Note: the PDK is modified. The flow below ran on IHP SG13G2 with a modified .lib file, in which the cells' delays, pin capacitances and power were randomly rescaled. The results are therefore not those of the original IHP SG13G2. The other PDK files (.lef, .gds, wire RC) are unchanged.

**src/rtl/ws2812_pkg.sv**
```systemverilog
// ws2812_pkg: shared WS2812 line timing for the strip transmitter, the
// receiver and their benches.
//   - Nominal pulse timings in clock cycles at 100 MHz.
//   - Pixel word width (GRB, MSB first on the wire).
//   - Receiver decision thresholds derived from the nominal timings.
//   - Receiver FSM state type.
package ws2812_pkg;

    localparam int CLK_HZ_DEFAULT = 100_000_000;

    // Nominal wire timing, cycles at 100 MHz
    localparam int T0H_CYC    = 40;    // 400 ns high for a 0 bit
    localparam int T1H_CYC    = 80;    // 800 ns high for a 1 bit
    localparam int TBIT_CYC   = 125;   // 1.25 us bit period
    localparam int TRESET_CYC = 5000;  // 50 us latch gap

    localparam int BITS_PER_PIXEL = 24;

    // Receiver thresholds
    localparam int MIN_HIGH_CYC   = 15;                         // below: glitch
    localparam int BIT_THRESH_CYC = (T0H_CYC + T1H_CYC) / 2;    // 60: 0/1 split
    localparam int MAX_HIGH_CYC   = 150;                        // above: stuck
    localparam int RESET_LOW_CYC  = TRESET_CYC;

    typedef enum logic [1:0] {
        RX_SYNC = 2'd0,
        RX_LOW  = 2'd1,
        RX_HIGH = 2'd2
    } rx_state_t;

endpackage

```
**src/rtl/sync_2ff.sv**
```systemverilog
// sync_2ff: two-flop synchronizer for an asynchronous input.
//   clk   - destination clock
//   rst_n - asynchronous active-low reset, both flops clear to 0
//   d     - asynchronous input
//   q     - synchronized output, two clk cycles behind d
module sync_2ff #(
    parameter int WIDTH = 1
) (
    input  logic             clk,
    input  logic             rst_n,
    input  logic [WIDTH-1:0] d,
    output logic [WIDTH-1:0] q
);

    logic [WIDTH-1:0] d_p0;

    always_ff @(posedge clk or negedge rst_n) begin
        if (!rst_n) begin
            d_p0 <= '0;
            q    <= '0;
        end else begin
            d_p0 <= d;
            q    <= d_p0;
        end
    end

endmodule

```
**src/rtl/ws2812_rx.sv**
```systemverilog
// ws2812_rx: decodes a WS2812 single-wire stream into pixel words.
//   clk            - system clock
//   reset_n        - asynchronous active-low reset
//   din            - raw WS2812 line, asynchronous to clk
//   pixel          - last decoded word (GRB as on the wire), held
//   px_valid       - one-cycle pulse, pixel/px_num valid
//   px_num         - index of pixel within the current frame
//   frame_done     - one-cycle pulse when a latch gap ends a frame
//   frame_px_count - whole pixels in the completed frame
//   err            - one-cycle pulse on any protocol violation
module ws2812_rx #(
    parameter int CLK_HZ         = ws2812_pkg::CLK_HZ_DEFAULT,
    parameter int BITS_PER_PIXEL = ws2812_pkg::BITS_PER_PIXEL,
    parameter int PX_COUNT_WIDTH = 6,
    parameter int MIN_HIGH       = ws2812_pkg::MIN_HIGH_CYC,
    parameter int BIT_THRESH     = ws2812_pkg::BIT_THRESH_CYC,
    parameter int MAX_HIGH       = ws2812_pkg::MAX_HIGH_CYC,
    parameter int RESET_LOW      = ws2812_pkg::RESET_LOW_CYC
) (
    input  logic                      clk,
    input  logic                      reset_n,
    input  logic                      din,
    output logic [BITS_PER_PIXEL-1:0] pixel,
    output logic                      px_valid,
    output logic [PX_COUNT_WIDTH-1:0] px_num,
    output logic                      frame_done,
    output logic [PX_COUNT_WIDTH-1:0] frame_px_count,
    output logic                      err
);
    import ws2812_pkg::*;

    localparam int CW  = $clog2(RESET_LOW + 1);
    localparam int BCW = $clog2(BITS_PER_PIXEL);

    localparam logic [CW-1:0]  MIN_HIGH_C   = CW'(MIN_HIGH);
    localparam logic [CW-1:0]  BIT_THRESH_C = CW'(BIT_THRESH);
    localparam logic [CW-1:0]  MAX_HIGH_C   = CW'(MAX_HIGH);
    localparam logic [CW-1:0]  RESET_LOW_C  = CW'(RESET_LOW);
    localparam logic [BCW-1:0] BIT_LAST_C   = BCW'(BITS_PER_PIXEL - 1);

    if (CLK_HZ <= 0 || MIN_HIGH >= BIT_THRESH || BIT_THRESH > MAX_HIGH ||
        MAX_HIGH >= RESET_LOW) begin : g_bad_params
        $error("ws2812_rx: inconsistent timing parameters");
    end

    function automatic logic [CW-1:0] sat_inc(input logic [CW-1:0] v);
        return (&v) ? v : v + 1'b1;
    endfunction

    rx_state_t                 state, state_nx;
    logic                      s, s_d, rise, fall, bit_val;
    logic [CW-1:0]             low_cnt, low_cnt_nx, high_cnt, high_cnt_nx;
    logic [BCW-1:0]            bit_cnt, bit_cnt_nx;
    logic [PX_COUNT_WIDTH-1:0] px_cnt, px_cnt_nx;
    logic [BITS_PER_PIXEL-2:0] shreg, shreg_nx;
    logic [BITS_PER_PIXEL-1:0] word, pixel_nx;
    logic [PX_COUNT_WIDTH-1:0] px_num_nx, frame_px_count_nx;
    logic                      px_valid_nx, frame_done_nx, err_nx;

    sync_2ff #(.WIDTH(1)) u_sync (
        .clk   (clk),
        .rst_n (reset_n),
        .d     (din),
        .q     (s)
    );

    assign rise    = s & ~s_d;
    assign fall    = ~s & s_d;
    assign bit_val = (high_cnt >= BIT_THRESH_C);
    assign word    = {shreg, bit_val};

    always_comb begin
        state_nx          = state;
        low_cnt_nx        = low_cnt;
        high_cnt_nx       = high_cnt;
        bit_cnt_nx        = bit_cnt;
        px_cnt_nx         = px_cnt;
        shreg_nx          = shreg;
        pixel_nx          = pixel;
        px_num_nx         = px_num;
        frame_px_count_nx = frame_px_count;
        px_valid_nx       = 1'b0;
        frame_done_nx     = 1'b0;
        err_nx            = 1'b0;

        unique case (state)
            // Wait for a full latch gap so we never start decoding mid-frame.
            RX_SYNC: begin
                if (s) begin
                    low_cnt_nx = '0;
                end else if (low_cnt == RESET_LOW_C) begin
                    state_nx    = RX_LOW;
                    low_cnt_nx  = '0;
                    high_cnt_nx = '0;
                    bit_cnt_nx  = '0;
                    px_cnt_nx   = '0;
                    shreg_nx    = '0;
                end else begin
                    low_cnt_nx = sat_inc(low_cnt);
                end
            end

            RX_LOW: begin
                if (rise) begin
                    state_nx    = RX_HIGH;
                    high_cnt_nx = CW'(1);
                end else if (!s) begin
                    low_cnt_nx = sat_inc(low_cnt);
                    // Saturation past RESET_LOW makes this fire once per gap.
                    if (low_cnt == RESET_LOW_C) begin
                        if (px_cnt != '0 || bit_cnt != '0) begin
                            frame_done_nx     = 1'b1;
                            frame_px_count_nx = px_cnt;
                        end
                        if (bit_cnt != '0) begin
                            err_nx = 1'b1;
                        end
                        px_cnt_nx  = '0;
                        bit_cnt_nx = '0;
                        shreg_nx   = '0;
                    end
                end
            end

            RX_HIGH: begin
                if (fall) begin
                    if (high_cnt < MIN_HIGH_C) begin
                        err_nx      = 1'b1;
                        state_nx    = RX_SYNC;
                        low_cnt_nx  = '0;
                        high_cnt_nx = '0;
                        bit_cnt_nx  = '0;
                        px_cnt_nx   = '0;
                        shreg_nx    = '0;
                    end else begin
                        state_nx   = RX_LOW;
                        low_cnt_nx = CW'(1);
                        if (bit_cnt == BIT_LAST_C) begin
                            bit_cnt_nx = '0;
                            shreg_nx   = '0;
                            // A full counter means the index space is used up.
                            if (&px_cnt) begin
                                err_nx = 1'b1;
                            end else begin
                                pixel_nx    = word;
                                px_valid_nx = 1'b1;
                                px_num_nx   = px_cnt;
                                px_cnt_nx   = px_cnt + 1'b1;
                            end
                        end else begin
                            bit_cnt_nx = bit_cnt + 1'b1;
                            shreg_nx   = word[BITS_PER_PIXEL-2:0];
                        end
                    end
                end else if (high_cnt > MAX_HIGH_C) begin
                    err_nx      = 1'b1;
                    state_nx    = RX_SYNC;
                    low_cnt_nx  = '0;
                    high_cnt_nx = '0;
                    bit_cnt_nx  = '0;
                    px_cnt_nx   = '0;
                    shreg_nx    = '0;
                end else begin
                    high_cnt_nx = sat_inc(high_cnt);
                end
            end

            default: state_nx = RX_SYNC;
        endcase
    end

    always_ff @(posedge clk or negedge reset_n) begin
        if (!reset_n) begin
            state          <= RX_SYNC;
            s_d            <= 1'b0;
            low_cnt        <= '0;
            high_cnt       <= '0;
            bit_cnt        <= '0;
            px_cnt         <= '0;
            shreg          <= '0;
            pixel          <= '0;
            px_num         <= '0;
            frame_px_count <= '0;
            px_valid       <= 1'b0;
            frame_done     <= 1'b0;
            err            <= 1'b0;
        end else begin
            state          <= state_nx;
            s_d            <= s;
            low_cnt        <= low_cnt_nx;
            high_cnt       <= high_cnt_nx;
            bit_cnt        <= bit_cnt_nx;
            px_cnt         <= px_cnt_nx;
            shreg          <= shreg_nx;
            pixel          <= pixel_nx;
            px_num         <= px_num_nx;
            frame_px_count <= frame_px_count_nx;
            px_valid       <= px_valid_nx;
            frame_done     <= frame_done_nx;
            err            <= err_nx;
        end
    end

endmodule

```
**config.mk**
```make
export PLATFORM = ihp-sg13g2
export DESIGN_NAME = ws2812_rx
export DESIGN_NICKNAME = d
export VERILOG_FILES = /design/src/rtl/ws2812_pkg.sv /design/src/rtl/sync_2ff.sv /design/src/rtl/ws2812_rx.sv
export SDC_FILE = /design/constraint.sdc
export NUM_CORES = 1
export LEC_CHECK = 0
export BUFFER_PORTS_ARGS = -buffer_cell sg13g2_buf_2
export CAP_MARGIN = 20
export CORE_UTILIZATION = 30
export CTS_BUF_LIST = sg13g2_buf_2 sg13g2_buf_4 sg13g2_buf_8
export DETAILED_ROUTE_END_ITERATION = 16
export LIB_FILES = /design/modified/sg13g2_stdcell_typ_1p20V_25C.lib
export PLACE_DENSITY_LB_ADDON = 0.15
export SLEW_MARGIN = 20
export SYNTH_ARGS = -nofsm -noshare
export SYNTH_HDL_FRONTEND = slang
export SYNTH_SLANG_ARGS = --single-unit
```
**constraint.sdc**
```tcl
create_clock -name clk -period 1.9 [get_ports clk]
set_input_delay 0.095 -clock clk [delete_from_list [all_inputs] [get_ports clk]]
set_output_delay 0.095 -clock clk [all_outputs]
set_load 0.02 [all_outputs]
```
**ihp-sg13g2_excerpts/config.mk**
```make
# From ihp-sg13g2/config.mk (excerpt)
# The design's config.mk overrides what is set with ?=.
export DONT_USE_CELLS += \
sg13g2_lgcp_1 \
sg13g2_sighold \
sg13g2_slgcp_1 \
sg13g2_dfrbp_2
export IO_PLACER_V ?= Metal2
export IO_PLACER_H ?= Metal3
export CORE_MARGIN ?= 17.5
export PLACE_DENSITY ?= 0.65
export MIN_ROUTING_LAYER    ?= Metal2
export MAX_ROUTING_LAYER    ?= Metal5
```
**ihp-sg13g2_excerpts/tech.lef**
```lef
# From ihp-sg13g2/lef/sg13g2_tech.lef (excerpt)
LAYER Metal1
  TYPE ROUTING ;
  DIRECTION HORIZONTAL ;
  PITCH 0.42 ;
  WIDTH 0.16 ;
END Metal1
LAYER Metal2
  TYPE ROUTING ;
  DIRECTION VERTICAL ;
  PITCH 0.48 ;
  WIDTH 0.20 ;
END Metal2
LAYER Metal3
  TYPE ROUTING ;
  DIRECTION HORIZONTAL ;
  PITCH 0.42 ;
  WIDTH 0.20 ;
END Metal3
LAYER Metal4
  TYPE ROUTING ;
  DIRECTION VERTICAL ;
  PITCH 0.48 ;
  WIDTH 0.20 ;
END Metal4
LAYER Metal5
  TYPE ROUTING ;
  DIRECTION HORIZONTAL ;
  PITCH 0.42 ;
  WIDTH 0.20 ;
END Metal5
# From ihp-sg13g2/lef/sg13g2_stdcell.lef (excerpt)
SITE CoreSite
  CLASS CORE ;
  SIZE 0.48 BY 3.78 ;
END CoreSite
```
**ihp-sg13g2_excerpts/setRC.tcl**
```tcl
# From ihp-sg13g2/setRC.tcl (excerpt)
# kohm/um and pF/um, for estimates until the routed wires are extracted.
set_layer_rc -layer Metal2 -resistance 2.53519E-03 -capacitance 1.69121E-04
set_layer_rc -layer Metal3 -resistance 1.54329E-03 -capacitance 1.82832E-04
set_layer_rc -layer Metal4 -resistance 6.31424E-04 -capacitance 1.66454E-04
set_layer_rc -layer Metal5 -resistance 6.84051E-04 -capacitance 8.57431E-05
set_wire_rc -signal -resistance 2.07259E-03 -capacitance 1.73072E-04
set_wire_rc -clock -resistance 2.48603E-03 -capacitance 1.44812E-04
```
**ihp-sg13g2_excerpts/modified/cells.lib**
```liberty
/* modified .lib: these are not the original PDK's values */
/* Excerpt of the modified library that the flow read. It holds, for a selection of cell families,
   the type with the most total area after synthesis of the first run. It also covers part of the
   worst setup path after layout of the first run. Some of that path's arcs have their delay table,
   with only the index points near the path's slews and loads. The other tables are samples, cut to
   their first index points. Other cells, attributes and tables are omitted. */
/* /design/modified/sg13g2_stdcell_typ_1p20V_25C.lib (modified) */
library (sg13g2_stdcell_typ_1p20V_25C) {
  delay_model : table_lookup;
  capacitive_load_unit (1,pf);
  leakage_power_unit : "1pW";
  time_unit : "1ns";
  voltage_unit : "1V";
  nom_voltage : 1.2;
  power_lut_template (POWER_7x7ds1) {
    variable_1 : input_transition_time;
    variable_2 : total_output_net_capacitance;
  }
  lu_table_template (TIMING_DELAY_7x7ds1) {
    variable_1 : input_net_transition;
    variable_2 : total_output_net_capacitance;
  }
  power_lut_template (passive_POWER_7x1ds1) {
    variable_1 : input_transition_time;
  }
  cell (sg13g2_a21oi_1) {
    area : 9.072;
    cell_leakage_power : 206.059;
    pin (Y) {
      direction : "output";
      function : "!((A1*A2)+B1)";
      timing () {
        related_pin : "A1";
        timing_sense : negative_unate;
        timing_type : combinational;
        cell_rise (TIMING_DELAY_7x7ds1) {
          index_1 ("0.0186, 0.0966");
          index_2 ("0.001, 0.0234");
          values ( \
            "0.0469102, 0.178703", \
            "0.0726478, 0.211162" \
          );
        }
      }
    }
    pin (A1) {
      direction : "input";
      capacitance : 0.002381;
      rise_capacitance : 0.00235888;
      fall_capacitance : 0.00240312;
    }
    pin (A2) {
      direction : "input";
      capacitance : 0.0024091;
      rise_capacitance : 0.0024457;
      fall_capacitance : 0.0023725;
    }
    pin (B1) {
      direction : "input";
      capacitance : 0.00227385;
      rise_capacitance : 0.00232955;
      fall_capacitance : 0.00221815;
    }
  }
  cell (sg13g2_and2_1) {
    area : 9.072;
    pin (X) {
      direction : "output";
      function : "(A*B)";
      timing () {
        related_pin : "B";
        timing_sense : positive_unate;
        timing_type : combinational;
        cell_rise (TIMING_DELAY_7x7ds1) {
          index_1 ("0.0966, 0.174, 0.3294, 0.6408");
          index_2 ("0.001, 0.0234, 0.039, 0.0648");
          values ( \
            "0.0651405, 0.109705, 0.137638, 0.183491", \
            "0.0786304, 0.123962, 0.151932, 0.197868", \
            "0.098089, 0.145036, 0.172956, 0.218865", \
            "0.124733, 0.176631, 0.204252, 0.25011" \
          );
        }
      }
    }
    pin (A) {
      direction : "input";
      capacitance : 0.0021866;
      rise_capacitance : 0.00218816;
      fall_capacitance : 0.00218504;
    }
    pin (B) {
      direction : "input";
      capacitance : 0.00218106;
      rise_capacitance : 0.00222697;
      fall_capacitance : 0.00213516;
    }
  }
  cell (sg13g2_and3_1) {
    area : 12.7008;
    cell_leakage_power : 306.524;
    pin (X) {
      direction : "output";
      function : "(A*B*C)";
    }
    pin (A) {
      direction : "input";
      capacitance : 0.00218072;
      rise_capacitance : 0.0021746;
      fall_capacitance : 0.00218683;
    }
    pin (B) {
      direction : "input";
      capacitance : 0.00216239;
      rise_capacitance : 0.00219862;
      fall_capacitance : 0.00212617;
    }
    pin (C) {
      direction : "input";
      capacitance : 0.00216933;
      rise_capacitance : 0.00221588;
      fall_capacitance : 0.00212278;
    }
  }
  cell (sg13g2_buf_1) {
    area : 7.2576;
    pin (X) {
      direction : "output";
      function : "A";
      timing () {
        related_pin : "A";
        timing_sense : positive_unate;
        timing_type : combinational;
        cell_rise (TIMING_DELAY_7x7ds1) {
          index_1 ("0.0966, 0.174");
          index_2 ("0.0234, 0.039");
          values ( \
            "0.159674, 0.206376", \
            "0.182734, 0.229347" \
          );
        }
      }
    }
    pin (A) {
      direction : "input";
      capacitance : 0.00219549;
      rise_capacitance : 0.00222395;
      fall_capacitance : 0.00216703;
    }
  }
  cell (sg13g2_buf_2) {
    area : 9.072;
    pin (X) {
      direction : "output";
      function : "A";
      timing () {
        related_pin : "A";
        timing_sense : positive_unate;
        timing_type : combinational;
        cell_rise (TIMING_DELAY_7x7ds1) {
          index_1 ("0.0186, 0.0966, 0.174");
          index_2 ("0.001, 0.0468");
          values ( \
            "0.0599931, 0.135036", \
            "0.100054, 0.176254", \
            "0.125974, 0.203759" \
          );
        }
      }
    }
    pin (A) {
      direction : "input";
      capacitance : 0.00254068;
      rise_capacitance : 0.00258311;
      fall_capacitance : 0.00249825;
    }
  }
  cell (sg13g2_buf_8) {
    area : 23.5872;
    cell_leakage_power : 1323.04;
    pin (X) {
      direction : "output";
      function : "A";
    }
    pin (A) {
      direction : "input";
      capacitance : 0.00830881;
      rise_capacitance : 0.00844758;
      fall_capacitance : 0.00817004;
    }
  }
  cell (sg13g2_dfrbpq_1) {
    area : 48.9888;
    cell_leakage_power : 1199.71;
    pin (Q) {
      direction : "output";
      function : "IQ";
      timing () {
        related_pin : "CLK";
        timing_sense : non_unate;
        timing_type : rising_edge;
        cell_rise (TIMING_DELAY_7x7ds1) {
          index_1 ("0.0186, 0.0966");
          index_2 ("0.001, 0.0234, 0.039");
          values ( \
            "0.104729, 0.148443, 0.177464", \
            "0.129902, 0.174, 0.2031" \
          );
        }
      }
    }
    pin (CLK) {
      direction : "input";
      capacitance : 0.00229883;
      rise_capacitance : 0.00246456;
      fall_capacitance : 0.00210549;
      internal_power () {
        rise_power (passive_POWER_7x1ds1) {
          index_1 ("0.0186, 0.0966");
          values ( \
            "0.010384, 0.0100209" \
          );
        }
      }
    }
    pin (D) {
      direction : "input";
      capacitance : 0.00117828;
      rise_capacitance : 0.00116991;
      fall_capacitance : 0.00118667;
    }
    pin (RESET_B) {
      direction : "input";
      capacitance : 0.00422193;
      rise_capacitance : 0.00423017;
      fall_capacitance : 0.00421506;
    }
    ff (IQ,IQN) {
      clear : "RESET_B'";
      clocked_on : "CLK";
      next_state : "D";
    }
  }
  cell (sg13g2_inv_1) {
    area : 5.4432;
    cell_leakage_power : 143.647;
    pin (Y) {
      direction : "output";
      function : "!(A)";
      timing () {
        related_pin : "A";
        timing_sense : negative_unate;
        timing_type : combinational;
        cell_rise (TIMING_DELAY_7x7ds1) {
          index_1 ("0.0186, 0.0966");
          index_2 ("0.001, 0.0234, 0.039");
          values ( \
            "0.020976, 0.0865948, 0.1307", \
            "0.0406301, 0.129927, 0.175789" \
          );
        }
      }
    }
    pin (A) {
      direction : "input";
      capacitance : 0.00235131;
      rise_capacitance : 0.00239374;
      fall_capacitance : 0.00230888;
    }
  }
  cell (sg13g2_mux2_1) {
    area : 18.144;
    cell_leakage_power : 426.166;
    pin (X) {
      direction : "output";
      function : "(!S*A0)+(S*A1)";
      timing () {
        related_pin : "A0";
        timing_sense : positive_unate;
        timing_type : combinational;
        cell_rise (TIMING_DELAY_7x7ds1) {
          index_1 ("0.0186, 0.0966");
          index_2 ("0.001, 0.0234, 0.039");
          values ( \
            "0.0598771, 0.1134, 0.147043", \
            "0.0867929, 0.140568, 0.174284" \
          );
        }
      }
      internal_power () {
        related_pin : "S";
        rise_power (POWER_7x7ds1) {
          index_1 ("0.0186, 0.0966");
          index_2 ("0.001, 0.0234, 0.039");
          values ( \
            "0.0106198, 0.0110651, 0.0110973", \
            "0.010513, 0.0109357, 0.011004" \
          );
        }
      }
    }
    pin (A0) {
      direction : "input";
      capacitance : 0.00239127;
      rise_capacitance : 0.00242779;
      fall_capacitance : 0.00235475;
    }
    pin (A1) {
      direction : "input";
      capacitance : 0.00248076;
      rise_capacitance : 0.00251713;
      fall_capacitance : 0.0024444;
    }
    pin (S) {
      direction : "input";
      capacitance : 0.00434327;
      rise_capacitance : 0.00438307;
      fall_capacitance : 0.00430347;
    }
  }
  cell (sg13g2_nand2_1) {
    area : 7.2576;
    cell_leakage_power : 102.369;
    pin (Y) {
      direction : "output";
      function : "!(A*B)";
    }
    pin (A) {
      direction : "input";
      capacitance : 0.00236646;
      rise_capacitance : 0.00240066;
      fall_capacitance : 0.00233226;
    }
    pin (B) {
      direction : "input";
      capacitance : 0.00244206;
      rise_capacitance : 0.00253874;
      fall_capacitance : 0.00234536;
    }
  }
  cell (sg13g2_nand4_1) {
    area : 10.8864;
    pin (Y) {
      direction : "output";
      function : "!(A*B*C*D)";
      timing () {
        related_pin : "C";
        timing_sense : negative_unate;
        timing_type : combinational;
        cell_fall (TIMING_DELAY_7x7ds1) {
          index_1 ("0.0186, 0.0966");
          index_2 ("0.0234, 0.039, 0.0648");
          values ( \
            "0.267399, 0.394806, 0.605174", \
            "0.298586, 0.426427, 0.637396" \
          );
        }
      }
    }
    pin (A) {
      direction : "input";
      capacitance : 0.00235424;
      rise_capacitance : 0.00238003;
      fall_capacitance : 0.00232846;
    }
    pin (B) {
      direction : "input";
      capacitance : 0.00246848;
      rise_capacitance : 0.00254772;
      fall_capacitance : 0.00238923;
    }
    pin (C) {
      direction : "input";
      capacitance : 0.00248384;
      rise_capacitance : 0.0025735;
      fall_capacitance : 0.00239417;
    }
    pin (D) {
      direction : "input";
      capacitance : 0.00245946;
      rise_capacitance : 0.00255944;
      fall_capacitance : 0.00235948;
    }
  }
  cell (sg13g2_nor2_1) {
    area : 7.2576;
    cell_leakage_power : 152.579;
    pin (Y) {
      direction : "output";
      function : "!(A+B)";
    }
    pin (A) {
      direction : "input";
      capacitance : 0.00270621;
      rise_capacitance : 0.00268084;
      fall_capacitance : 0.00273157;
    }
    pin (B) {
      direction : "input";
      capacitance : 0.00259796;
      rise_capacitance : 0.00266357;
      fall_capacitance : 0.00253235;
    }
  }
  cell (sg13g2_nor2b_1) {
    area : 9.072;
    pin (Y) {
      direction : "output";
      function : "!(A+!B_N)";
      timing () {
        related_pin : "B_N";
        timing_sense : positive_unate;
        timing_type : combinational;
        cell_rise (TIMING_DELAY_7x7ds1) {
          index_1 ("0.0186, 0.0966");
          index_2 ("0.001, 0.0234");
          values ( \
            "0.0481667, 0.136143", \
            "0.0706374, 0.15878" \
          );
        }
      }
    }
    pin (A) {
      direction : "input";
      capacitance : 0.0026019;
      rise_capacitance : 0.00266767;
      fall_capacitance : 0.00253613;
    }
    pin (B_N) {
      direction : "input";
      capacitance : 0.00201668;
      rise_capacitance : 0.00204356;
      fall_capacitance : 0.00198981;
    }
  }
  cell (sg13g2_o21ai_1) {
    area : 9.072;
    cell_leakage_power : 214.022;
    pin (Y) {
      direction : "output";
      function : "!((A1+A2)*B1)";
      timing () {
        related_pin : "A2";
        timing_sense : negative_unate;
        timing_type : combinational;
        cell_fall (TIMING_DELAY_7x7ds1) {
          index_1 ("0.0966, 0.174");
          index_2 ("0.001, 0.0234");
          values ( \
            "0.041919, 0.113056", \
            "0.0504318, 0.132427" \
          );
        }
      }
      internal_power () {
        related_pin : "B1";
        rise_power (POWER_7x7ds1) {
          index_1 ("0.0186, 0.0966, 0.174");
          index_2 ("0.001, 0.0234");
          values ( \
            "0.00222672, 0.00290197", \
            "0.00202507, 0.00259164", \
            "0.00222003, 0.00240144" \
          );
        }
      }
    }
    pin (A1) {
      direction : "input";
      capacitance : 0.00262981;
      rise_capacitance : 0.00270206;
      fall_capacitance : 0.00255756;
    }
    pin (A2) {
      direction : "input";
      capacitance : 0.00260567;
      rise_capacitance : 0.00275148;
      fall_capacitance : 0.00245985;
    }
    pin (B1) {
      direction : "input";
      capacitance : 0.00250351;
      rise_capacitance : 0.0025737;
      fall_capacitance : 0.00243332;
    }
  }
  cell (sg13g2_or3_1) {
    area : 12.7008;
    cell_leakage_power : 284.081;
    pin (X) {
      direction : "output";
      function : "(A+B+C)";
      timing () {
        related_pin : "A";
        timing_sense : positive_unate;
        timing_type : combinational;
        cell_rise (TIMING_DELAY_7x7ds1) {
          index_1 ("0.0186, 0.0966");
          index_2 ("0.001, 0.0234");
          values ( \
            "0.0555185, 0.113689", \
            "0.0906801, 0.14919" \
          );
        }
      }
    }
    pin (A) {
      direction : "input";
      capacitance : 0.00238669;
      rise_capacitance : 0.00239643;
      fall_capacitance : 0.00237697;
    }
    pin (B) {
      direction : "input";
      capacitance : 0.00232542;
      rise_capacitance : 0.00235923;
      fall_capacitance : 0.00229161;
    }
    pin (C) {
      direction : "input";
      capacitance : 0.00221083;
      rise_capacitance : 0.00229944;
      fall_capacitance : 0.00212224;
    }
  }
}
```
# results with the modified .lib
## Use of the excerpt's cells after synthesis of the first run

Instances and area:

| cell | count | area of all instances (um^2) |
|---|---|---|
| dfrbpq_1 | 99 | 4849.9 |
| mux2_1 | 38 | 689.5 |
| o21ai_1 | 57 | 517.1 |
| nand2_1 | 43 | 312.1 |
| inv_1 | 45 | 244.9 |
| buf_8 | 9 | 212.3 |
| a21oi_1 | 23 | 208.7 |
| buf_1 | 23 | 166.9 |
| nor2_1 | 23 | 166.9 |
| nand4_1 | 15 | 163.3 |
| buf_2 | 10 | 90.7 |
| and3_1 | 7 | 88.9 |
| or3_1 | 5 | 63.5 |
| nor2b_1 | 6 | 54.4 |
| and2_1 | 4 | 36.3 |
| other types (14) | 83 | 985.0 |
| total | 490 | 8850.5 |

## Worst setup path after layout of the first run, arc by arc

With extracted wires. A load is pins plus wire; the timer also models wire resistance, so a delay can differ from the table's value at that load.

| launch | value |
|---|---|
| path type | register to register |
| clock arrival at the launching flip-flop | 0.2500 ns |

Arcs:

| cell | arc | edge in and out | wire delay to the input (ns) | input transition (ns) | load capacitance (pF) | cell delay (ns) | output arrival (ns) |
|---|---|---|---|---|---|---|---|
| dfrbpq_1 | CLK -> Q | rise -> rise | 0.0000 | 0.0357 | 0.0209 | 0.1490 | 0.3990 |
| nor2b_1 | B_N -> Y | rise -> rise | 0.0001 | 0.0617 | 0.0078 | 0.0874 | 0.4865 |
| nand4_1 | C -> Y | rise -> fall | 0.0001 | 0.0560 | 0.0242 | 0.2884 | 0.7750 |
| o21ai_1 | A1 -> Y | fall -> rise | 0.0004 | 0.2986 | 0.0255 | 0.2274 | 1.0028 |
| and2_1 | B -> X | rise -> rise | 0.0003 | 0.1964 | 0.0345 | 0.1465 | 1.1496 |
| buf_2 | A -> X | rise -> rise | 0.0002 | 0.0945 | 0.0459 | 0.1732 | 1.3230 |
| buf_1 | A -> X | rise -> rise | 0.0003 | 0.1094 | 0.0332 | 0.1927 | 1.5160 |
| o21ai_1 | A2 -> Y | rise -> fall | 0.0002 | 0.1512 | 0.0026 | 0.0534 | 1.5695 |

| at the end point | value |
|---|---|
| arrival | 1.5696 ns |
| required time | 2.0705 ns |
| setup slack | 0.5010 ns |

# results with the modified .lib
==> impl_metrics.json, run 1 <==
{
  "outcome": "finished with violations",
  "violations": "max-fanout violations",
  "critPathMaxFanout": 8,
  "critPathLaunch": "low_cnt[3]",
  "root_buffer": "buf_8",
  "worst-path-buf-inv": 2,
  "num_rows": 45,
  "drive_above_1_share_pct": 11.3,
  "path_depth": 7,
  "arrival_ns": 1.57,
  "ios": 42,
  "grt_pass1_vias": 3610,
  "multi_input_area_mm2": 0.00312,
  "worstSkewPairLatency_ns": 0.25,
  "avgRoutedWirePerCell_um": 26.5,
  "chipWidth_um": 207,
  "antenna_found_initial": 0,
  "drt_iter0_drc": 160,
  "grt_setup_unrepaired": "no",
  "cts_made_buffers": 17,
  "cts.sinks": 99,
  "endpoint_kind": "register",
  "worst_path_max_delay_cell": "nand4_1",
  "die_h_um": 207,
  "syn_nets": 493,
  "min_period_ns": 1.40,
  "tightestPinTransition_ns": 0.350,
  "syn_to_final_growth_pct": 6.19,
  "cap_violations": 0,
  "cp-start-kind": "register",
  "fmaxAchievable_ghz": 0.715,
  "vias": 3484,
  "whs_ns": 0.0680,
  "syn-instance-count": 490,
  "post-route-period-util_pct": 73.6,
  "start_util_pct": 30.4,
  "cts_resized": 0,
  "drtPass1Iterations": 4,
  "required_ns": 2.07,
  "grt_max_degree": 17,
  "drv_fanout": 1,
  "drc": 0,
  "grt_first_pass_wirelength_mm": 23.7,
  "vias_per_cell": 6.24,
  "finalPower_w": 0.00404,
  "gp_congestion": 0.448,
  "hp-class": "in -> async",
  "ys_warn_count": 1,
  "num-nets-final": 550,
  "p_leak_nw": 3040,
  "core_mm2": 0.0291,
  "syn_area_mm2": 0.00885,
  "drt_wl_total_mm": 14.8,
  "postCtsSetupBuffers": 0,
  "dieArea_mm2": 0.0427,
  "slowest_delay_ns": 0.29,
  "reg2regPathDepth": 7,
  "rr_startpoint": "low_cnt[3]",
  "n_fill_cell": 1907,
  "grt_usage_pct": 4.84,
  "synth.ff_latch_count": 99,
  "cts_tree": "done",
  "taps": 0,
  "antenna_left": 0,
  "worstSetupPathType": "reg -> reg",
  "ir_worst_vdd_mv": 3.95,
  "drv_slew": 0,
  "seq_area_frac_synth_pct": 54.8,
  "setup_viol": 0,
  "tns_ns": 0,
  "numPortBuffers": 41,
  "dp_hpwl_mm": 11.0,
  "p_per_area_mw_per_mm2": 430,
  "ys_types": 29,
  "clockBufferDepth": 2,
  "grt_remaining_overflow": 0,
  "n_antenna_cell": 0,
  "cp_cell_sequence": "nor2b_1, nand4_1, o21ai_1, and2_1, buf_2, buf_1, o21ai_1",
  "r2r-end": "shreg[1]",
  "critPathTopFamily": "simple AND/OR/NAND/NOR gates",
  "htree_num_levels": 4,
  "skew_ns": 0.00497,
  "reg2reg_slack_ns": 0.50,
  "max-slew-margin-rel_pct": 86.1,
  "crit_end": "shreg[1]",
  "cts_hold_repair.buffers": 1,
  "ff_latch_area_mm2": 0.00485,
  "clk_pin_slew_worst_paths_ns": 0.04,
  "synth.avg_cell_area_um2": 18.1,
  "hold_viol": 0,
  "critPathMostFrequentCell": "o21ai_1"
}
-- kinds of logic after synthesis --
logic type	after synthesis	share of synthesized area (%)
buffers and inverters	92	9.94
AND/OR/NAND/NOR	163	16.7
AO/OA/AOI/OAI	98	10.7
flip-flops	99	54.8
multiplexers	38	7.79
-- metal layers --
layer   wire (um)  GRT usage (%)
Metal2       7910           11.8
Metal3       6710           7.87
Metal4        150         0.0624
Metal5          0              0
-- flip-flops by register name, indices dropped and copies added, names as in the netlist, 2 cells and up --
signal / flops
low_cnt: 13
pixel: 24
frame_px_count: 6
bit_cnt: 5
px_cnt: 6
shreg: 23
high_cnt: 8
state: 2
px_num: 6
-- worst reg2reg max path: stages, from the launching register on --
cell and delay (ns):
dfrbpq_1 0.15, nor2b_1 0.09, nand4_1 0.29, o21ai_1 0.23, and2_1 0.15, buf_2 0.17, buf_1 0.19, o21ai_1 0.05
-- placed cells by master (no fill, tap or decap) --
cell	instances
or2_1	4
and2_1	4
nand3_1	24
buf_4	1
and3_1	7
nand3b_1	5
or3_1	5
dlygate4sd3_1	1
buf_8	17
a221oi_1	1
buf_1	40
nor2_2	1
nor4_1	6
and4_1	4
nor2_1	23
nor2b_1	6
mux2_1	38
nand2_1	43
o21ai_1	57
nand2b_1	4
a21o_1	11
nor3_1	12
nand4_1	15
dfrbpq_1	99
buf_2	43
a21oi_2	1
inv_1	58
a22oi_1	5
a21oi_1	23
-- how the worst min path moves through the flow --
stage / to / slack [ns] / depth (start not counted)
2_1_floorplan: u_sync.d_p0 / 0.12 / 0
3_3_place_gp: u_sync.q / 0.12 / 0
3_5_place_dp: u_sync.q / 0.12 / 0
4_1_cts: high_cnt[0] / 0.07 / 1
5_1_grt: high_cnt[7] / 0.06 / 1
6_report: high_cnt[7] / 0.07 / 1
-- cells in the mapped netlist, drive strengths merged --
master   n  area [um^2]
and2     4         36.3
o21ai   57          517
or2      4         36.3
nor2    24          178
a21o    11          140
and3     7         88.9
buf     47          635
nand3b   5         63.5
nand2b   4         36.3
or3      5         63.5
dfrbpq  99         4850
nand2   43          312
a21oi   24          223
nor2b    6         54.4
a221oi   1         14.5
nand3   24          218
inv     45          245
a22oi    5         54.2
mux2    38          689
and4     4         58.1
nor4     6         65.3
nor3    12          109
nand4   15          163
-- through the flow --
step           instance area, um^2  instances  util, %  setup slack [ns]
5_1_grt                       9400        558     32.2             0.368
3_3_place_gp                  8910        527     30.6             0.555
4_1_cts                       9400        558     32.2             0.499
2_1_floorplan                 8850        490        -             0.816
6_report                      9400        558     32.2             0.501
3_5_place_dp                  8910        527     30.6             0.510
-- where the power goes --
part	switching, W	internal [W]	total [W]
sequential	0.00000468	0.00265	0.00266
clock	0.000487	0.000838	0.00133
combinational	0.0000366	0.0000169	0.0000536
-- layout make-up --
type,count,area share [%]
Timing Repair Buffer,85,7.57
Multi-Input combinational cell,299,33.2
Clock inverter,13,0.753
Sequential cell,99,51.6
Inverter,45,2.61
Clock buffer,17,4.27
No activity file was read; power rests on OpenSTA's default activity.
==> run 2: changes to the inputs <==
Settings changed: ABC_AREA set to 1.
Clock period 1.9 ns to 1.3 ns, I/O delays scaled along.
# results with the modified .lib
==> impl_metrics.json, run 2 <==
{
  "core_mm2": 0.0283,
  "max-slew-margin-rel_pct": 90.6,
  "top_register": "pixel",
  "ys_warn_count": 1,
  "start_util_pct": 31.0,
  "cts_tree": "done",
  "syn-instance-count": 554,
  "cts_made_buffers": 17,
  "worstSkewPairLatency_ns": 0.25,
  "n_antenna_cell": 0,
  "syn_to_final_growth_pct": 9.44,
  "numPortBuffers": 41,
  "critPathMaxFanout": 6,
  "vias_per_cell": 5.53,
  "ir_worst_vdd_mv": 9.52,
  "grt.metal3_usage_pct": 8.27,
  "taps": 0,
  "dp_hpwl_mm": 10.6,
  "hold_viol": 0,
  "ys_top_cells_by_area": "dfrbpq_1 (55%), nor2_1 (9.6%), o21ai_1 (6.9%), inv_1 (6.3%), buf_8 (3.8%)",
  "synth_most_common_cell": "nor2_1",
  "root_buffer": "buf_8",
  "clk_pin_slew_worst_paths_ns": 0.04,
  "yosys_most_used_dff": "dfrbpq_1",
  "clockBufferDepth": 2,
  "htree_num_levels": 4,
  "grt_max_degree": 17,
  "cts.sinks": 99,
  "drive_above_1_share_pct": 14.4,
  "setup_viol": 0,
  "slowest_delay_ns": 0.18,
  "syn_area_mm2": 0.00878,
  "drt_iter0_drc": 126,
  "cts_hold_repair.buffers": 1,
  "dr_wl_metal4_um": 123,
  "ios": 42,
  "grt_remaining_overflow": 0,
  "synthTopCellsByCount": "nor2_1 (116), inv_1 (102), dfrbpq_1 (99)",
  "num-nets-final": 640,
  "grt_busiest_layer": "Metal2",
  "grt_usage_pct": 4.72,
  "hp-class": "in -> async",
  "drc": 0,
  "drt_wl_total_mm": 14.1,
  "p_leak_nw": 2860,
  "grt_setup_unrepaired": "no",
  "drtPass1Iterations": 4,
  "final_area_mm2": 0.00961,
  "dieArea_mm2": 0.0425,
  "endpoint_kind": "register",
  "layout_common_cells": "nor2_1 (116), inv_1 (115), dfrbpq_1 (99)",
  "cap_violations": 0,
  "skew_ns": 0.00539,
  "wl_metal2_mm": 7.24,
  "violations": "max-fanout violations",
  "post-route-period-util_pct": 85.4,
  "antenna_found_initial": 0,
  "cp-start-kind": "register",
  "use_metal4_pct": 0,
  "drv_slew": 0,
  "whs_ns": 0.0808,
  "wl_metal3_mm": 6.76,
  "drv_fanout": 1,
  "grt_first_pass_wirelength_mm": 23.2,
  "gp_congestion": 0.459,
  "cts_resized": 0,
  "antenna_left": 0,
  "fmaxAchievable_ghz": 0.901,
  "synth.ff_latch_count": 99,
  "cp_cell_sequence": "inv_1, nor4_2, nand2_2, nor3_2, nand2_1, nor3_2, buf_1, nor2_1, o21ai_1",
  "vias": 3586,
  "synth.avg_cell_area_um2": 15.8,
  "synth_area_leader_cell": "dfrbpq_1",
  "layout.cells.most_common": "nor2_1",
  "largest_reg_flops": 24,
  "tightestPinTransition_ns": 0.236,
  "ys_types": 27,
  "avgRoutedWirePerCell_um": 21.8,
  "worst_path_max_delay_cell": "buf_1",
  "top_regs": "pixel x24, shreg x23, low_cnt x13",
  "dpl-instance-area_mm2": 0.00912,
  "outcome": "finished with violations",
  "min_period_ns": 1.11,
  "yosys.area.top_type_share_pct": 55.2,
  "worstSetupPathType": "reg -> reg",
  "grt_pass1_vias": 3732,
  "required_ns": 1.46,
  "arrival_ns": 1.27,
  "grt.metal2_usage_pct": 10.8,
  "chipWidth_um": 206,
  "die_h_um": 206,
  "tns_ns": 0,
  "num_rows": 44,
  "p_per_area_mw_per_mm2": 614,
  "postCtsSetupBuffers": 0,
  "critPathMostFrequentCell": "nor3_2",
  "seq_area_frac_synth_pct": 55.2,
  "syn_nets": 557
}
==> run 2: changes by cell type in the layout (fill, tap and decap cells not counted), sizes merged, moves of 7 or more <==
cell and delta:
a21oi +15, nor3 +12, nor2 +96, xnor2 +12
nor2b +9, a21o -11, inv +60, nand3 -21
nand4 -14, nand2 -7, mux2 -38, o21ai +10
and3 -7
==> run 2: cells by family after synthesis <==
kind of cell | after synthesis | synth area share, %
buffers and inverters | 127 | 11.5
xor gates and xnor gates | 14 | 2.31
DFF | 99 | 55.2
AOI/OAI and AO/OA | 106 | 11.3
and+or+nand+nor | 208 | 19.7
==> run 2: metal layers <==
| metal | share of wire [%] | up-vias |
|---|---|---|
| Metal1 | - | 1970 |
| Metal2 | 51 | 1586 |
| Metal3 | 48 | 30 |
| Metal4 | 0.87 | 0 |
| Metal5 | 0 | - |
==> run 2: metrics by stage <==
stage,total power (W),worst slack [ns],cells,utilization [%]
2_1_floorplan,0.00394,0.423,554,-
5_1_grt,0.00608,0.0797,648,33.9
6_report,0.00590,0.190,648,33.9
3_3_place_gp,0.00400,0.188,617,32.2
3_5_place_dp,0.00400,0.192,617,32.2
4_1_cts,0.00597,0.172,648,33.9
==> run 2: layout make-up <==
cell class | count | area (um^2)
inverters | 105 | 584
fillers | 1888 | 18700
flip-flops and latches | 99 | 4850
multi-input cells | 328 | 2920
repair buffers | 86 | 782
clock buffers | 17 | 401
clock inverters | 13 | 70.8
==> run 2: power by group <==
part	internal (W)	switching, W
combinational	0.0000293	0.0000518
sequential	0.00388	0.00000463
clock	0.00123	0.000715
==> run 2: worst paths after layout <==
path	startpoint	slack (ns)	end	depth (start not counted)
min in group clk	u_sync.d_p0	0.13	u_sync.q	0
max in group asynchronous	reset_n	0.86	frame_px_count[1]	3
max reg2reg	low_cnt[2]	0.19	low_cnt[8]	9
min	reset_n	0.08	shreg[21]	2
min reg2reg	u_sync.d_p0	0.13	u_sync.q	0
max	low_cnt[2]	0.19	low_cnt[8]	9
==> run 2: worst max-delay path, delay by kind of cell, from the launching register on <==
kind	cells	cell delay [ns]
compound gates	1	0.06
buf+inv	2	0.25
simple gates	6	0.57
flops	1	0.13
==> run 3: changes to the inputs <==
==> constraint.sdc (replaced) <==
create_clock -name clk -period 1.3 [get_ports clk]
set_input_delay 0.26 -clock clk [delete_from_list [all_inputs] [get_ports clk]]
set_output_delay 0.26 -clock clk [all_outputs]
set_load 0.02 [all_outputs]
# results with the modified .lib
==> impl_metrics.json, run 3 (synthesis results as in run 2) <==
{
  "outcome": "finished with violations",
  "violations": "max-fanout violations",
  "min_period_ns": 1.09,
  "critPathMaxFanout": 6,
  "grt_usage_pct": 4.72,
  "avgRoutedWirePerCell_um": 21.8,
  "largest_reg_flops": 24,
  "drv_fanout": 1,
  "numPortBuffers": 41,
  "worstSetupPathType": "reg -> reg",
  "reg2reg_slack_ns": 0.21,
  "drive_above_1_share_pct": 15.8,
  "clk_pin_slew_worst_paths_ns": 0.04,
  "core_mm2": 0.0283,
  "seqPwrFrac_pct": 65.6,
  "r2r-end": "low_cnt[8]",
  "n_antenna_cell": 0,
  "multi_input_area_mm2": 0.00292,
  "top_register": "pixel",
  "tightestPinTransition_ns": 0.254,
  "cap_violations": 0,
  "num-nets-final": 639,
  "antenna_found_initial": 0,
  "drt_iter0_drc": 113,
  "fmaxAchievable_ghz": 0.915,
  "num_rows": 44,
  "swShare_pct": 13.1,
  "whs_ns": 0.0895,
  "max-slew-margin-rel_pct": 89.9,
  "taps": 0,
  "grt_pass1_vias": 3825,
  "worstSkewPairLatency_ns": 0.25,
  "top_regs": "pixel x24, shreg x23, low_cnt x13",
  "reg2regPathDepth": 9,
  "drtPass1Iterations": 4,
  "clock_power_share_pct": 32.9,
  "cp-start-kind": "register",
  "endpoint_kind": "register",
  "post-route-period-util_pct": 84.0,
  "htree_num_levels": 4,
  "chipWidth_um": 206,
  "grt_setup_unrepaired": "no",
  "cts_made_buffers": 17,
  "p_leak_nw": 2860,
  "p_per_area_mw_per_mm2": 614,
  "p_sw_w": 0.000775,
  "ff_latch_area_mm2": 0.00485,
  "cts.sinks": 99,
  "root_buffer": "buf_8",
  "arrival_ns": 1.25,
  "die_h_um": 206,
  "holdPathStages": 1,
  "holdPathEnd": "u_sync.d_p0",
  "dieArea_mm2": 0.0425,
  "dp_hpwl_mm": 10.6,
  "ir_worst_vdd_mv": 5.55,
  "gp_congestion": 0.454,
  "skew_ns": 0.00904,
  "p_comb_share_pct": 1.5,
  "hp-class": "in -> reg",
  "grt_first_pass_wirelength_mm": 23.2,
  "layout_common_cells": "nor2_1 (116), inv_1 (115), dfrbpq_1 (99)",
  "grt_max_degree": 17,
  "hold_viol": 0,
  "setup_viol": 0,
  "drv_slew": 0,
  "tns_ns": 0,
  "rr_startpoint": "low_cnt[2]",
  "grt_remaining_overflow": 0,
  "cts_hold_repair.buffers": 0,
  "ios": 42,
  "vias_per_cell": 5.54,
  "start_util_pct": 31.0,
  "min_from": "din",
  "vias": 3585,
  "antenna_left": 0,
  "clockBufferDepth": 2,
  "layout.cells.most_common": "nor2_1",
  "syn_to_final_growth_pct": 9.77,
  "drt_wl_total_mm": 14.1,
  "cts_tree": "done",
  "required_ns": 1.46,
  "p_int_w": 0.00514,
  "n_fill_cell": 1885,
  "drc": 0
}
run 3: what timing repair did:
action                                  4_1_cts  5_1_grt
setup buffers                                 0        2
endpoints found under the setup margin        0        4
gates resized for setup                       0        1
run 3: critical path, cell delays in order (launching register included):
cell and delay [ns]:
dfrbpq_1 0.13, inv_1 0.07, nor4_2 0.15, nand2_2 0.09, nor3_2 0.09, nand2_1 0.07, nor3_2 0.11, buf_1 0.19
nor2_1 0.04, o21ai_1 0.05
run 3: final cells by class:
class | instances | share of cell area, %
clock inverters | 13 | 0.734
inverters | 105 | 6.06
multi-input cells | 328 | 30.3
clock buffers | 17 | 4.16
flip-flops and latches | 99 | 50.3
repair buffers | 85 | 8.41
run 3: per-stage QoR:
stage               cell area (um^2)  total power (W)  util (%)  std cells  setup WS [ns]
global route                    9640          0.00611      34.0        647         0.0541
global placement                9140          0.00401      32.3        614          0.202
CTS                             9620          0.00598      34.0        645          0.109
finish                          9640          0.00592      34.0        647          0.208
detailed placement              9150          0.00401      32.3        615          0.113
floorplan                       8780          0.00394         -        554          0.423
run 3: worst max path at each step:
stage / to / cells after the start / start / slack (ns)
detailed placement: pixel[15] / 11 / high_cnt[0] / 0.11
global placement: low_cnt[8] / 9 / low_cnt[2] / 0.20
floorplan: shreg[10] / 12 / high_cnt[0] / 0.42
finish: low_cnt[8] / 9 / low_cnt[2] / 0.21
CTS: pixel[22] / 11 / high_cnt[0] / 0.11
global route: pixel[22] / 9 / bit_cnt[0] / 0.05
run 3: power by group through the flow:
stage	sequential [W]	clock [W]	combinational (W)
2_1_floorplan	0.00392	0	0.0000194
3_3_place_gp	0.00392	0	0.0000919
3_5_place_dp	0.00392	0	0.0000929
4_1_cts	0.00388	0.00201	0.0000933
5_1_grt	0.00388	0.00213	0.000101
6_report	0.00388	0.00194	0.0000905
run 3: layer usage:
metal	part of all wire, %	routed length [um]	global-route usage (%)	vias to the layer above
Metal4	1.1	161	0	0
Metal3	47	6570	8.11	36
Metal5	0	0	0	-
Metal2	52	7380	11.0	1577
Metal1	-	-	-	1972
